### config.mk
export PLATFORM = asap7
export DESIGN_NAME = button_conditioner
export DESIGN_NICKNAME = d
export VERILOG_FILES = /design/src/rtl/button_conditioner.sv
export SDC_FILE = /design/constraint.sdc
export NUM_CORES = 1
export LEC_CHECK = 0
export ABC_AREA = 1
export BUFFER_PORTS_ARGS = -buffer_cell BUFx3_ASAP7_75t_R
export CORE_ASPECT_RATIO = 2
export CORE_MARGIN = 1
export CORE_UTILIZATION = 63
export CORNER = TC
export DETAILED_ROUTE_END_ITERATION = 8
export PLACE_DENSITY = 0.83
export SYNTH_ARGS = -nofsm -noshare
export SYNTH_HDL_FRONTEND = slang
export SYNTH_SLANG_ARGS = --single-unit
### constraint.sdc
# times in ps, capacitances in fF
create_clock -name clk -period 410 [get_ports clk]
set_clock_uncertainty 20 [all_clocks]
set_input_delay 61.5 -clock clk [delete_from_list [all_inputs] [get_ports clk]]
set_output_delay 61.5 -clock clk [all_outputs]
set_load 2 [all_outputs]
### src/rtl/button_conditioner.sv
// Push-button front end: per-channel 2-FF synchronizer, counter debouncer and press/release pulse generator.
// Optional long-press pulse (btn_hold) is built only when LONG_PRESS_EN is defined.
module button_conditioner #(
  parameter int NUM_BTN         = 3,
  parameter int DEBOUNCE_CYCLES = 500000,
  parameter int CNT_W           = 19,
  parameter int HOLD_CYCLES     = 100000000,
  parameter int HOLD_W          = 27
) (
  input  logic               clk,
  input  logic               reset,
  input  logic [NUM_BTN-1:0] btn_raw,
  output logic [NUM_BTN-1:0] btn_level,
  output logic [NUM_BTN-1:0] btn_press,
  output logic [NUM_BTN-1:0] btn_release,
  output logic [NUM_BTN-1:0] btn_hold
);

  localparam logic [CNT_W-1:0] DEB_LAST = CNT_W'(DEBOUNCE_CYCLES - 1);

  logic [NUM_BTN-1:0] sync1_r;
  logic [NUM_BTN-1:0] sync2_r;
  logic [NUM_BTN-1:0] level_r;
  logic [NUM_BTN-1:0] press_r;
  logic [NUM_BTN-1:0] release_r;
  logic [CNT_W-1:0]   cnt_r [NUM_BTN];
  logic [NUM_BTN-1:0] mismatch_s;
  logic [NUM_BTN-1:0] accept_s;

  // Two-stage synchronizer for the asynchronous button levels
  always_ff @(posedge clk or negedge reset) begin
    if (!reset) begin
      sync1_r <= '0;
      sync2_r <= '0;
    end else begin
      sync1_r <= btn_raw;
      sync2_r <= sync1_r;
    end
  end

  // A level change is accepted on the cycle its stability count completes
  always_comb begin
    mismatch_s = sync2_r ^ level_r;
    accept_s   = '0;
    for (int i = 0; i < NUM_BTN; i++) begin
      accept_s[i] = mismatch_s[i] && (cnt_r[i] == DEB_LAST);
    end
  end

  // Debounce counters: count consecutive mismatch cycles, restart on any agreement
  always_ff @(posedge clk or negedge reset) begin
    if (!reset) begin
      for (int i = 0; i < NUM_BTN; i++) begin
        cnt_r[i] <= '0;
      end
    end else begin
      for (int i = 0; i < NUM_BTN; i++) begin
        if (accept_s[i]) begin
          cnt_r[i] <= '0;
        end else if (mismatch_s[i]) begin
          cnt_r[i] <= cnt_r[i] + CNT_W'(1);
        end else begin
          cnt_r[i] <= '0;
        end
      end
    end
  end

  // Debounced level and edge pulses, registered together so a pulse coincides with the new level
  always_ff @(posedge clk or negedge reset) begin
    if (!reset) begin
      level_r   <= '0;
      press_r   <= '0;
      release_r <= '0;
    end else begin
      level_r   <= level_r ^ accept_s;
      press_r   <= accept_s & ~level_r;
      release_r <= accept_s & level_r;
    end
  end

  assign btn_level   = level_r;
  assign btn_press   = press_r;
  assign btn_release = release_r;

`ifdef LONG_PRESS_EN
  localparam logic [HOLD_W-1:0] HOLD_LAST = HOLD_W'(HOLD_CYCLES - 1);
  localparam logic [HOLD_W-1:0] HOLD_MAX  = HOLD_W'(HOLD_CYCLES);

  logic [HOLD_W-1:0]  hold_cnt_r [NUM_BTN];
  logic [NUM_BTN-1:0] hold_r;

  // Hold counters run while the debounced level is high and park at HOLD_CYCLES (one pulse per press)
  always_ff @(posedge clk or negedge reset) begin
    if (!reset) begin
      hold_r <= '0;
      for (int i = 0; i < NUM_BTN; i++) begin
        hold_cnt_r[i] <= '0;
      end
    end else begin
      for (int i = 0; i < NUM_BTN; i++) begin
        if (!level_r[i]) begin
          hold_cnt_r[i] <= '0;
          hold_r[i]     <= 1'b0;
        end else if (hold_cnt_r[i] != HOLD_MAX) begin
          hold_cnt_r[i] <= hold_cnt_r[i] + HOLD_W'(1);
          hold_r[i]     <= (hold_cnt_r[i] == HOLD_LAST);
        end else begin
          hold_r[i]     <= 1'b0;
        end
      end
    end
  end

  assign btn_hold = hold_r;
`else
  // Hold parameters are unused here; folding them into a constant keeps the tie-off self-describing
  localparam logic HOLD_CFG_OK = (HOLD_CYCLES > 0) && (HOLD_W > 0);

  assign btn_hold = {NUM_BTN{1'b0}} & {NUM_BTN{HOLD_CFG_OK}};
`endif

endmodule

==> results of run 1 <==
## sequential cells by signal (all words and copies together), names as in the netlist
name and count:
btn_release 3, btn_level 3, sync1_r 3, cnt_r 57
sync2_r 3, btn_press 3
## critical path, cell delays in order, from the launching register on
cell and delay (ps):
DFFASRHQNx1 76, NOR2x2 23, NAND2x2 26, NOR2x2 29, NAND2x2 27, INVx1 24, AO21x1 30, AOI21x1 13
## final cells by class
type / count / area [um^2] / area share (%)
tie: 75 / 3.28 / 4.95
inverter: 65 / 2.90 / 4.37
sequential: 72 / 27.3 / 41.1
clock buffer: 14 / 1.78 / 2.68
clock inverter: 1 / 0.0729 / 0.110
multi-input combinational: 254 / 26.6 / 40.1
tap: 98 / 2.86 / 4.31
timing repair buffer: 19 / 1.57 / 2.37
## routing by layer
layer  share of wire [%]  global-route usage, %  vias up
M7                     0                      0        -
M2                    29                   15.7     1970
M4                   5.6                   2.04       25
M6                     0                      0        0
M5                   3.0                   2.98        0
M1                     -                      -     1373
M3                    62                   21.1      156
## cell families after synthesis
family,count (synthesis)
and+or+nand+nor,189
DFF,72
buffers and inverters,70
AOI/OAI and AO/OA,54
xor gates and xnor gates,11
other,2
## path summary, 6_finish.rpt
kind,start,end,slack (ps),cells past startpoint
max in group asynchronous,reset,cnt_r[9],295,1
min in group clk,btn_raw[0],sync1_r[0],11,3
hold / removal,reset,sync2_r[1],5,1
hold reg to reg,sync1_r[2],sync2_r[2],27,1
setup / recovery,cnt_r[39],cnt_r[51],123,7
setup reg to reg,cnt_r[39],cnt_r[51],123,7
## power groups by stage
stage / clock (uW) / sequential, uW / combinational (uW)
global route: 157 / 125 / 23.2
CTS: 150 / 125 / 21.4
global placement: 0 / 128 / 20.2
finish: 149 / 125 / 21.7
floorplan: 0 / 128 / 15.4
detailed placement: 0 / 129 / 20.4
## layout by cell type, fill, tap and decap left out, types with 3 or more instances in the layout
master and n:
DFFASRHQNx1 72, TIEHIx1 72, INVx1 61, NOR2x1 51
AND3x1 32, NAND2x1 32, AND2x2 25, AO21x1 17
NAND3x1 16, AOI21x1 16, BUFx3 13, OA21x2 12
BUFx4 9, NOR2x2 8, XOR2x2 8, OAI21x1 8
OR3x1 7, BUFx2 7, NAND2x2 6, AND4x1 6
NOR3x1 4, INVx2 4, XNOR2x2 3, TIELOx1 3
BUFx10 3
## what timing repair did
action | 4_1_cts | 5_1_grt
hold endpoints to repair | 3 | 0
setup buffers | 0 | 0
hold buffers | 6 | 0
## through the flow
step | hold WS [ps] | power [uW] | std cells | utilization, % | setup WS (ps)
after detailed placement | 27.6 | 149 | 577 | 72.3 | 123
after floorplan | 20.3 | 144 | 471 | - | 141
after CTS | 9.36 | 297 | 598 | 74.9 | 123
final | 4.68 | 296 | 598 | 74.9 | 123
after global routing | 6.59 | 305 | 598 | 74.9 | 109
after global placement | 26.7 | 149 | 577 | 72.3 | 128
==> metrics, run 1 <==
PostCTS Resize Cnt=0; Final Cell Area=66.3 um^2; initial DRC count=77; via count=about 3,500; M3 wire len=548 um; WL M2=262 um; FF+latch count, synth=72; status=complete, no violations; first drt pass iteration count=3; worst-skew pair later-pin latency=62 ps; RSZ-0062 raised after global routing=no; max frequency=~3500 MHz; Root Buffer=BUFx4; Die Area=about 140 um^2; total CTS buffers=9; CP arrival=about 310 ps; first-pass GRT wire length=1.53 mm; port bufs=13; Tcrit/Tclk final=approximately 70%; Post-Synthesis Cells=398; Max Buffers Root-to-Sink=2; CTS tree=built; DRT antenna net count=0; XOR/XNOR Fraction of Synth Area=3.08%; most frequent cell after synthesis=DFFASRHQNx1; sequential share of the synthesized area=47.7%; vias in the first global route=3,435; internal power=209 uW; main combinational cell family by area after synthesis=simple AND/OR/NAND/NOR gates; Synth async-reset ratio=100%; H-tree Lvls=3; hpwl dp=695 um; worst path required time=434 ps; min-delay worst type=in -> async; Sequential Power Share=42.2%; critical path capture point type=register; main area contributors after synthesis=DFFASRHQNx1, NOR2x1, AND3x1; routed wire length=890 um; GRT Overall Usage=8.69%; sw frac=29.4%; top-area cell type share of the netlist area=47.7%; Synth Cell Area=57.2 um^2; P per Cell Area=4450 nW/um^2; Primary FF master, synth=DFFASRHQNx1; worst-margin pin slew=254 ps; Post-Syn Area per Cell=between 0.1 and 0.15 um^2; Sink Count=72; CTS clk-pin slew, worst paths=22 ps; setup TNS=0 ps; sw power=roughly 87 uW; part of the power in the clock network=50.4%; compound-cell area share of the yosys netlist=9.94%; M4 Wirelength=50 um; grt ovf=0; WL/cell=1.49 um; combinational cell fraction of total power=7.3%; Antenna diodes=0; simple-gate share of the synthesized area=around a third; P&R area growth vs syn=15.9%; Worst VDD drop=0.00118 V; Fillers=around 480; Setup-failing EPs final=0; # DRC=0; Synth top cells by count=DFFASRHQNx1, INVx1, NOR2x1; final critical-path required period=287 ps; CP startpoint kind=register; initial cell density of the core=64.6%; GPL Wtd Cong=0.554; Synthesis Warnings=1; max_cap viols=0; relative slew slack=20.6%; Die Wd=8.74 um; die height=15.5 um; kind of critical path=reg -> reg; core area=roughly 90 um^2; # IOs=17; Final Hold Vio Count=0; Synth area leader=DFFASRHQNx1; placed inst area=64.0 um^2; share of post-route cells with drive strength above 1=20.4%; P_leak=0.0420 uW; Via density=5.89; post-synthesis cell type count=25; Adder-Cell Fraction of Synth Area=0%; Final #Nets=501; final slew viol count=0; Std-Cell Rows=a little under 50; largest net degree at the start of global routing=73; Max Fanout on Critical Path=7
No activity file was read; power rests on OpenSTA's default activity.
==> run 2, diff against run 1 <==
- ABC_AREA: 1 -> 0
- CORE_UTILIZATION: 63 -> 55
- PLACE_DENSITY: 0.83 -> 0.77
- clock period: 410 -> 240 ps (I/O delays scaled with it)
==> run 2 against run 1 <==
Effect of this change: the flow now finishes with violations (setup timing); synthesized cell count fell by 17%; final area rose by 7.3%; die area rose by 3.3%; cell count rose by 6.9%; core utilization rose by 2.6 points; synthesized area fell by 9.1%; critical path depth fell by 3; sequential power rose by 69%; clock power rose by 57%; via count rose by 8.0%; power rose by 68%; critical path type unchanged; largest power group unchanged.
==> metrics, run 2 <==
status=complete, but fails checks; failing checks=setup timing; Via density=5.95 (+1.0%); largest reg by FF count=cnt_r; main area contributors after synthesis=DFFASRHQNx1, AND3x1, OR3x1; sw frac=31.5% (+2.1 points); H-tree Lvls=3 (unchanged); part of the power in the clock network=47.1% (-3.3 points); grt ovf=0 (unchanged); reg2reg start=cnt_r[20]; P&R area growth vs syn=36.8%; DRT antenna net count=0 (unchanged); CP startpoint kind=register; port bufs=13 (unchanged); Tcrit/Tclk final=119% (+49 points); first-pass GRT wire length=1.66 mm (+8.6%); total CTS buffers=9 (unchanged); CTS clk-pin slew, worst paths=23 ps (about the same); core area=91.9 um^2 (+3.7%); die height=15.8 um (+1.8%); dpl cells=588 (+1.9%); total power=496 uW (+68%); Final Hold Vio Count=0 (unchanged); Max Fanout on Critical Path=5 (-2); critical path's top delay family=simple AND/OR/NAND/NOR gates; WL/cell=1.57 um (+5.6%); relative slew slack=62.5% (+42 points); most frequent cells in the layout=BUFx3, DFFASRHQNx1, TIEHIx1; Root Buffer=BUFx4; RSZ-0062 raised after global routing=yes; final slew viol count=0 (unchanged); worst hold start=btn_raw[2]; worst path required time=264 ps (-169 ps); P per Cell Area=6970 nW/um^2 (+56%); share of post-route cells with drive strength above 1=40.8% (+20 points); CP max stage cell=OR5x1; reg2reg setup slack=-45 ps (-168 ps); sink of the worst hold path=sync1_r[2]; Setup-failing EPs final=51 (+51); CP arrival=310 ps (about the same); combinational cell fraction of total power=10.3% (+3.0 points); Synth Cell Area=52.0 um^2 (-9.1%); Synth area leader=DFFASRHQNx1; sequential share of the synthesized area=52.5% (+4.8 points); GRT Overall Usage=9.34% (+0.64 points); worst setup margin=-45.3 ps (-168 ps); Worst VDD drop=0.00272 V (+130%); via count=3,805 (+8.0%); vias in the first global route=3,774 (+9.9%); Die Area=140 um^2 (+3.3%); hpwl dp=757 um (+9.0%); crit path cell chain=OR5x1 > OR5x1 > OR4x2 > NOR2x1; Post-Syn Area per Cell=0.157 um^2 (+9.3%); Die Wd=8.88 um (+1.6%); # IOs=17 (unchanged); Sink Count=72 (unchanged); P_leak=0.0616 uW (+47%); largest net degree at the start of global routing=27 (-63%); # DRC=0 (unchanged); final critical-path required period=285 ps (-1.75 ps); Critical path buffers and inverters=0 (-1); max frequency=3510 MHz (+0.61%); routed wire length=1.00 mm (+13%); worst-skew pair later-pin latency=63 ps (about the same); top-area cell type share of the netlist area=52.5% (+4.8 points); R2R depth=4 (-3); FF+latch count, synth=72 (unchanged); Post-Layout Cell Count=639 (+6.9%); worst-margin pin slew=120 ps (-134 ps); max FFs per register=57 (unchanged); Primary FF master, synth=DFFASRHQNx1; min-delay worst type=in -> reg; first drt pass iteration count=4 (+1); most frequent cell after synthesis=DFFASRHQNx1; Min-Delay Path Depth=4; Synth async-reset ratio=100% (unchanged); initial DRC count=63 (-18%); Most common cell on crit path=OR5x1; sw power=156 uW (+80%); most common cell after layout, fill and taps aside=BUFx3; initial cell density of the core=56.6% (-8.0 points); Post-Synthesis Cells=331 (-17%); Reg2Reg Capture Point=btn_release[1]; GPL Wtd Cong=0.556 (+0.45%); Final #Nets=539 (+7.6%); Max Buffers Root-to-Sink=2 (unchanged); Slowest Stage Delay on Critical Path=63 ps (-13 ps); Sequential Power Share=42.6% (+0.4 points); Synthesis Warnings=1 (unchanged); Std-Cell Rows=50 (+2.0%); Antenna diodes=0 (unchanged); Fillers=430 (-9.9%); Synth top cells by count=DFFASRHQNx1, INVx1, AND3x1, OR3x1, OAI21x1; CTS tree=built; critical path capture point type=register; post-synthesis cell type count=31 (+24%); max_cap viols=0 (unchanged); kind of critical path=reg -> reg; internal power=339 uW (+63%)
-- run 2: cell count changes in the layout (fill, tap and decap cells not counted), sizes merged, moves of 14 or more --
cell   delta
AO21     -14
AOI21    -14
BUF     +110
INV      -25
NAND2    -18
NAND3    -16
NOR2     -51
OA211    +14
OR3      +25
-- run 2: worst register-to-register path, stage delays in order, from the launching register on --
cell	delay (ps)
DFFASRHQNx1	62
OR5x1	63
OR5x1	50
OR4x2	53
NOR2x1	18
-- run 2: power by group through the flow --
| stage | Sequential (uW) | Clock, uW | Combinational [uW] |
|---|---|---|---|
| after detailed placement | 218 | 0 | 45.1 |
| after global routing | 211 | 247 | 53.9 |
| final | 211 | 234 | 50.9 |
| after global placement | 218 | 0 | 44.5 |
| after CTS | 211 | 236 | 53.6 |
| after floorplan | 220 | 0 | 24.6 |
-- run 2: routing by layer --
metal  vias up  wire [um]  global-route usage, %
M3         166        626                   23.6
M6           0          0                      0
M5           0         32                   3.14
M7           -          0                      0
M4          30         57                   2.03
M1        1461          -                      -
M2        2148        288                   15.7
-- run 2: area by class of cell --
class | count | area, um^2 | share of cell area [%]
clock buffer | 12 | 1.37 | 1.93
clock inverter | 4 | 0.321 | 0.451
inverter | 37 | 1.74 | 2.44
multi-input combinational | 208 | 22.5 | 31.6
sequential | 72 | 27.3 | 38.4
tap | 100 | 2.92 | 4.10
tie | 75 | 3.28 | 4.61
timing repair buffer | 131 | 11.8 | 16.5
-- run 2: through the flow --
step / TNS (ps) / cell area, um^2 / util (%) / setup WS (ps) / hold slack (ps)
after global placement: -1218 / 66.0 / 71.9 / -39.9 / 20.0
after CTS: -1509 / 71.2 / 77.5 / -41.6 / 0.813
after detailed placement: -1474 / 66.0 / 71.9 / -44.9 / 20.2
final: -1575 / 71.2 / 77.5 / -45.3 / 2.78
after global routing: -1842 / 71.2 / 77.5 / -48.9 / 0.132
after floorplan: -1602 / 55.9 / - / -61.0 / -5.16
-- run 2: kinds of logic after synthesis --
logic type / synth area share (%)
xor gates and xnor gates: 4.35
other: 0.168
DFF: 52.5
AOI/OAI and AO/OA: 11.8
buffers and inverters: 5.19
and+or+nand+nor: 26.0
-- run 2: how the worst max path moves through the flow --
| stage | slack (ps) | end | from | cells past startpoint |
|---|---|---|---|---|
| after global placement | -40 | cnt_r[51] | cnt_r[41] | 4 |
| after CTS | -42 | cnt_r[53] | cnt_r[42] | 4 |
| after detailed placement | -45 | cnt_r[51] | cnt_r[41] | 4 |
| after floorplan | -61 | btn_level[1] | cnt_r[20] | 5 |
| after global routing | -49 | btn_release[1] | cnt_r[20] | 4 |
| final | -45 | btn_release[1] | cnt_r[20] | 4 |
-- run 2: what timing repair did --
| item | CTS | global route |
|---|---|---|
| cloned | 1 | 0 |
| endpoints found under the setup margin | 52 | 57 |
| gates resized for setup | 11 | 4 |
| pin swaps | 31 | 18 |
| hold endpoints to repair | 29 | 0 |
| hold buffers | 15 | 0 |
| setup buffers | 21 | 7 |
==> run 3, diff against run 2 <==
- CORE_UTILIZATION: 55 -> 31
- PLACE_DENSITY: 0.77 -> not set
- SKIP_LAST_GASP: not set -> 1
==> run 3 against run 2 <==
Effect of this change: the flow still finishes with violations (setup timing); non-clock buffer count up 8; register-to-register slack better by 5 ps; via count down 1.1%; first-iteration DRC count down 27%; highest routed layer unchanged.
==> metrics, run 3 (synthesis results as in run 2) <==
Root Buffer=BUFx4; kind of critical path=reg -> reg; Most common cell on crit path=OR5x1; Post-Route Utilization=44.3% (-33 points); worst setup margin=-40.0 ps (+5.31 ps); Die Area=227 um^2 (+62%); RSZ-0062 raised after global routing=yes; worst hold slack=8.54 ps (+5.76 ps); final slew viol count=0 (unchanged); largest reg by FF count=cnt_r; GPL Wtd Cong=0.552 (-0.85%); Final #Nets=547 (+1.5%); worst-skew pair later-pin latency=64 ps (about the same); GRT Overall Usage=5.85% (-3.5 points); die height=20.3 um (+29%); Reg2Reg Capture Point=btn_level[1]; vias in the first global route=3,668 (-2.8%); P&R area growth vs syn=40.7%; failing checks=setup timing; Slowest Stage Delay on Critical Path=65 ps (+2 ps); status=complete, but fails checks; hpwl dp=738 um (-2.5%); CTS tree=built; critical path capture point type=register; grt ovf=0 (unchanged); Via density=5.54 (-6.9%); final critical-path required period=280 ps (-5.31 ps); total CTS buffers=9 (unchanged); core area=165 um^2 (+80%); total power=491 uW (-0.88%); Final Hold Vio Count=0 (unchanged); port bufs=13 (unchanged); crit path cell chain=OR5x1 > OR5x1 > OR4x2 > XNOR2x1; P per Cell Area=6720 nW/um^2 (-3.6%); largest net degree at the start of global routing=28 (+3.7%); # IOs=17 (unchanged); DRT antenna net count=0 (unchanged); Antenna diodes=0 (unchanged); CP startpoint kind=register; dpl ws=-45.2 ps (-0.324 ps); max FFs per register=57 (unchanged); reg2reg start=cnt_r[19]; Die Wd=11.2 um (+26%); Post-Layout Cell Count=679 (+6.3%); CP max stage cell=DFFASRHQNx1; # DRC=0 (unchanged); dpl cells=624 (+6.1%); Max Buffers Root-to-Sink=2 (unchanged); routed wire length=1.02 mm (+1.7%); Tcrit/Tclk final=117% (-2.2 points); H-tree Lvls=3 (unchanged); share of post-route cells with drive strength above 1=41.8% (+1.0 points); reg2reg setup slack=-40 ps (+5 ps); min-delay worst type=in -> async; R2R depth=4 (unchanged); max_cap viols=0 (unchanged); CTS clk-pin slew, worst paths=24 ps (about the same); WL/cell=1.50 um (-4.3%); initial DRC count=46 (-27%); Setup-failing EPs final=52 (+2.0%); Worst VDD drop=0.00239 V (-12%); max frequency=3570 MHz (+1.9%); relative slew slack=65.9% (+3.3 points); Sink Count=72 (unchanged); CP arrival=305 ps (-5 ps); worst path required time=265 ps (about the same); via count=3,765 (-1.1%); critical path's top delay family=simple AND/OR/NAND/NOR gates; most frequent cells in the layout=BUFx3, DFFASRHQNx1, TIEHIx1; P_leak=0.0640 uW (+4.0%); first-pass GRT wire length=1.68 mm (+1.1%); Critical path buffers and inverters=0 (unchanged); first drt pass iteration count=2 (-2); worst-margin pin slew=109 ps (-10.7 ps); most common cell after layout, fill and taps aside=BUFx3; Std-Cell Rows=67 (+34%); initial cell density of the core=31.5% (-25 points); Max Fanout on Critical Path=4 (-1)
## run 3: timing repair
action,4_1_cts,5_1_grt
hold buffers,16,0
endpoints found under the hold margin,32,0
resized for setup,11,9
endpoints found under the setup margin,52,58
pin swaps,17,16
gates cloned,0,1
setup buffers,14,12
## run 3: stage by stage
stage          TNS (ps)  cell area, um^2
2_1_floorplan     -1602             55.9
3_3_place_gp      -1213             67.4
3_5_place_dp      -1331             67.4
4_1_cts           -1397             71.8
5_1_grt           -1744             73.2
6_report          -1498             73.2
## run 3: where the power goes
part | switching (uW) | internal, uW | leakage, uW
Sequential | 2.62 | 209 | 0.0105
Clock | 121 | 107 | 0.00189
Combinational | 30.1 | 21.6 | 0.0517
Total | 154 | 337 | 0.0640
## run 3: how the worst max path moves through the flow
stage,startpoint,endpoint,slack (ps),cells after the start
2_1_floorplan,cnt_r[20],btn_level[1],-61,5
3_5_place_dp,cnt_r[3],btn_level[2],-45,4
5_1_grt,cnt_r[19],btn_level[1],-43,4
6_report,cnt_r[19],btn_level[1],-40,4
3_3_place_gp,cnt_r[3],btn_level[2],-41,4
4_1_cts,cnt_r[40],cnt_r[51],-38,4
## run 3: layout make-up
type | count | area (um^2)
Fill cell | 845 | 91.9
Sequential cell | 72 | 27.3
Multi-Input combinational cell | 208 | 22.6
Timing Repair Buffer | 139 | 12.8
Tap cell | 134 | 3.91
Tie cell | 75 | 3.28
Inverter | 37 | 1.75
Clock buffer | 12 | 1.37
Clock inverter | 2 | 0.175
## run 3: layer usage
metal | track usage, % | vias up | wire [um]
M7 | 0 | - | 0
M6 | 0 | 0 | 0
M5 | 2.27 | 0 | 27
M4 | 1.50 | 16 | 44
M3 | 14.0 | 102 | 614
M2 | 10.2 | 2173 | 334
M1 | - | 1474 | -
## run 3: tightest hold or removal path, delay by kind of cell
kind	cells	cell delay, ps
buffers and inverters	5	90
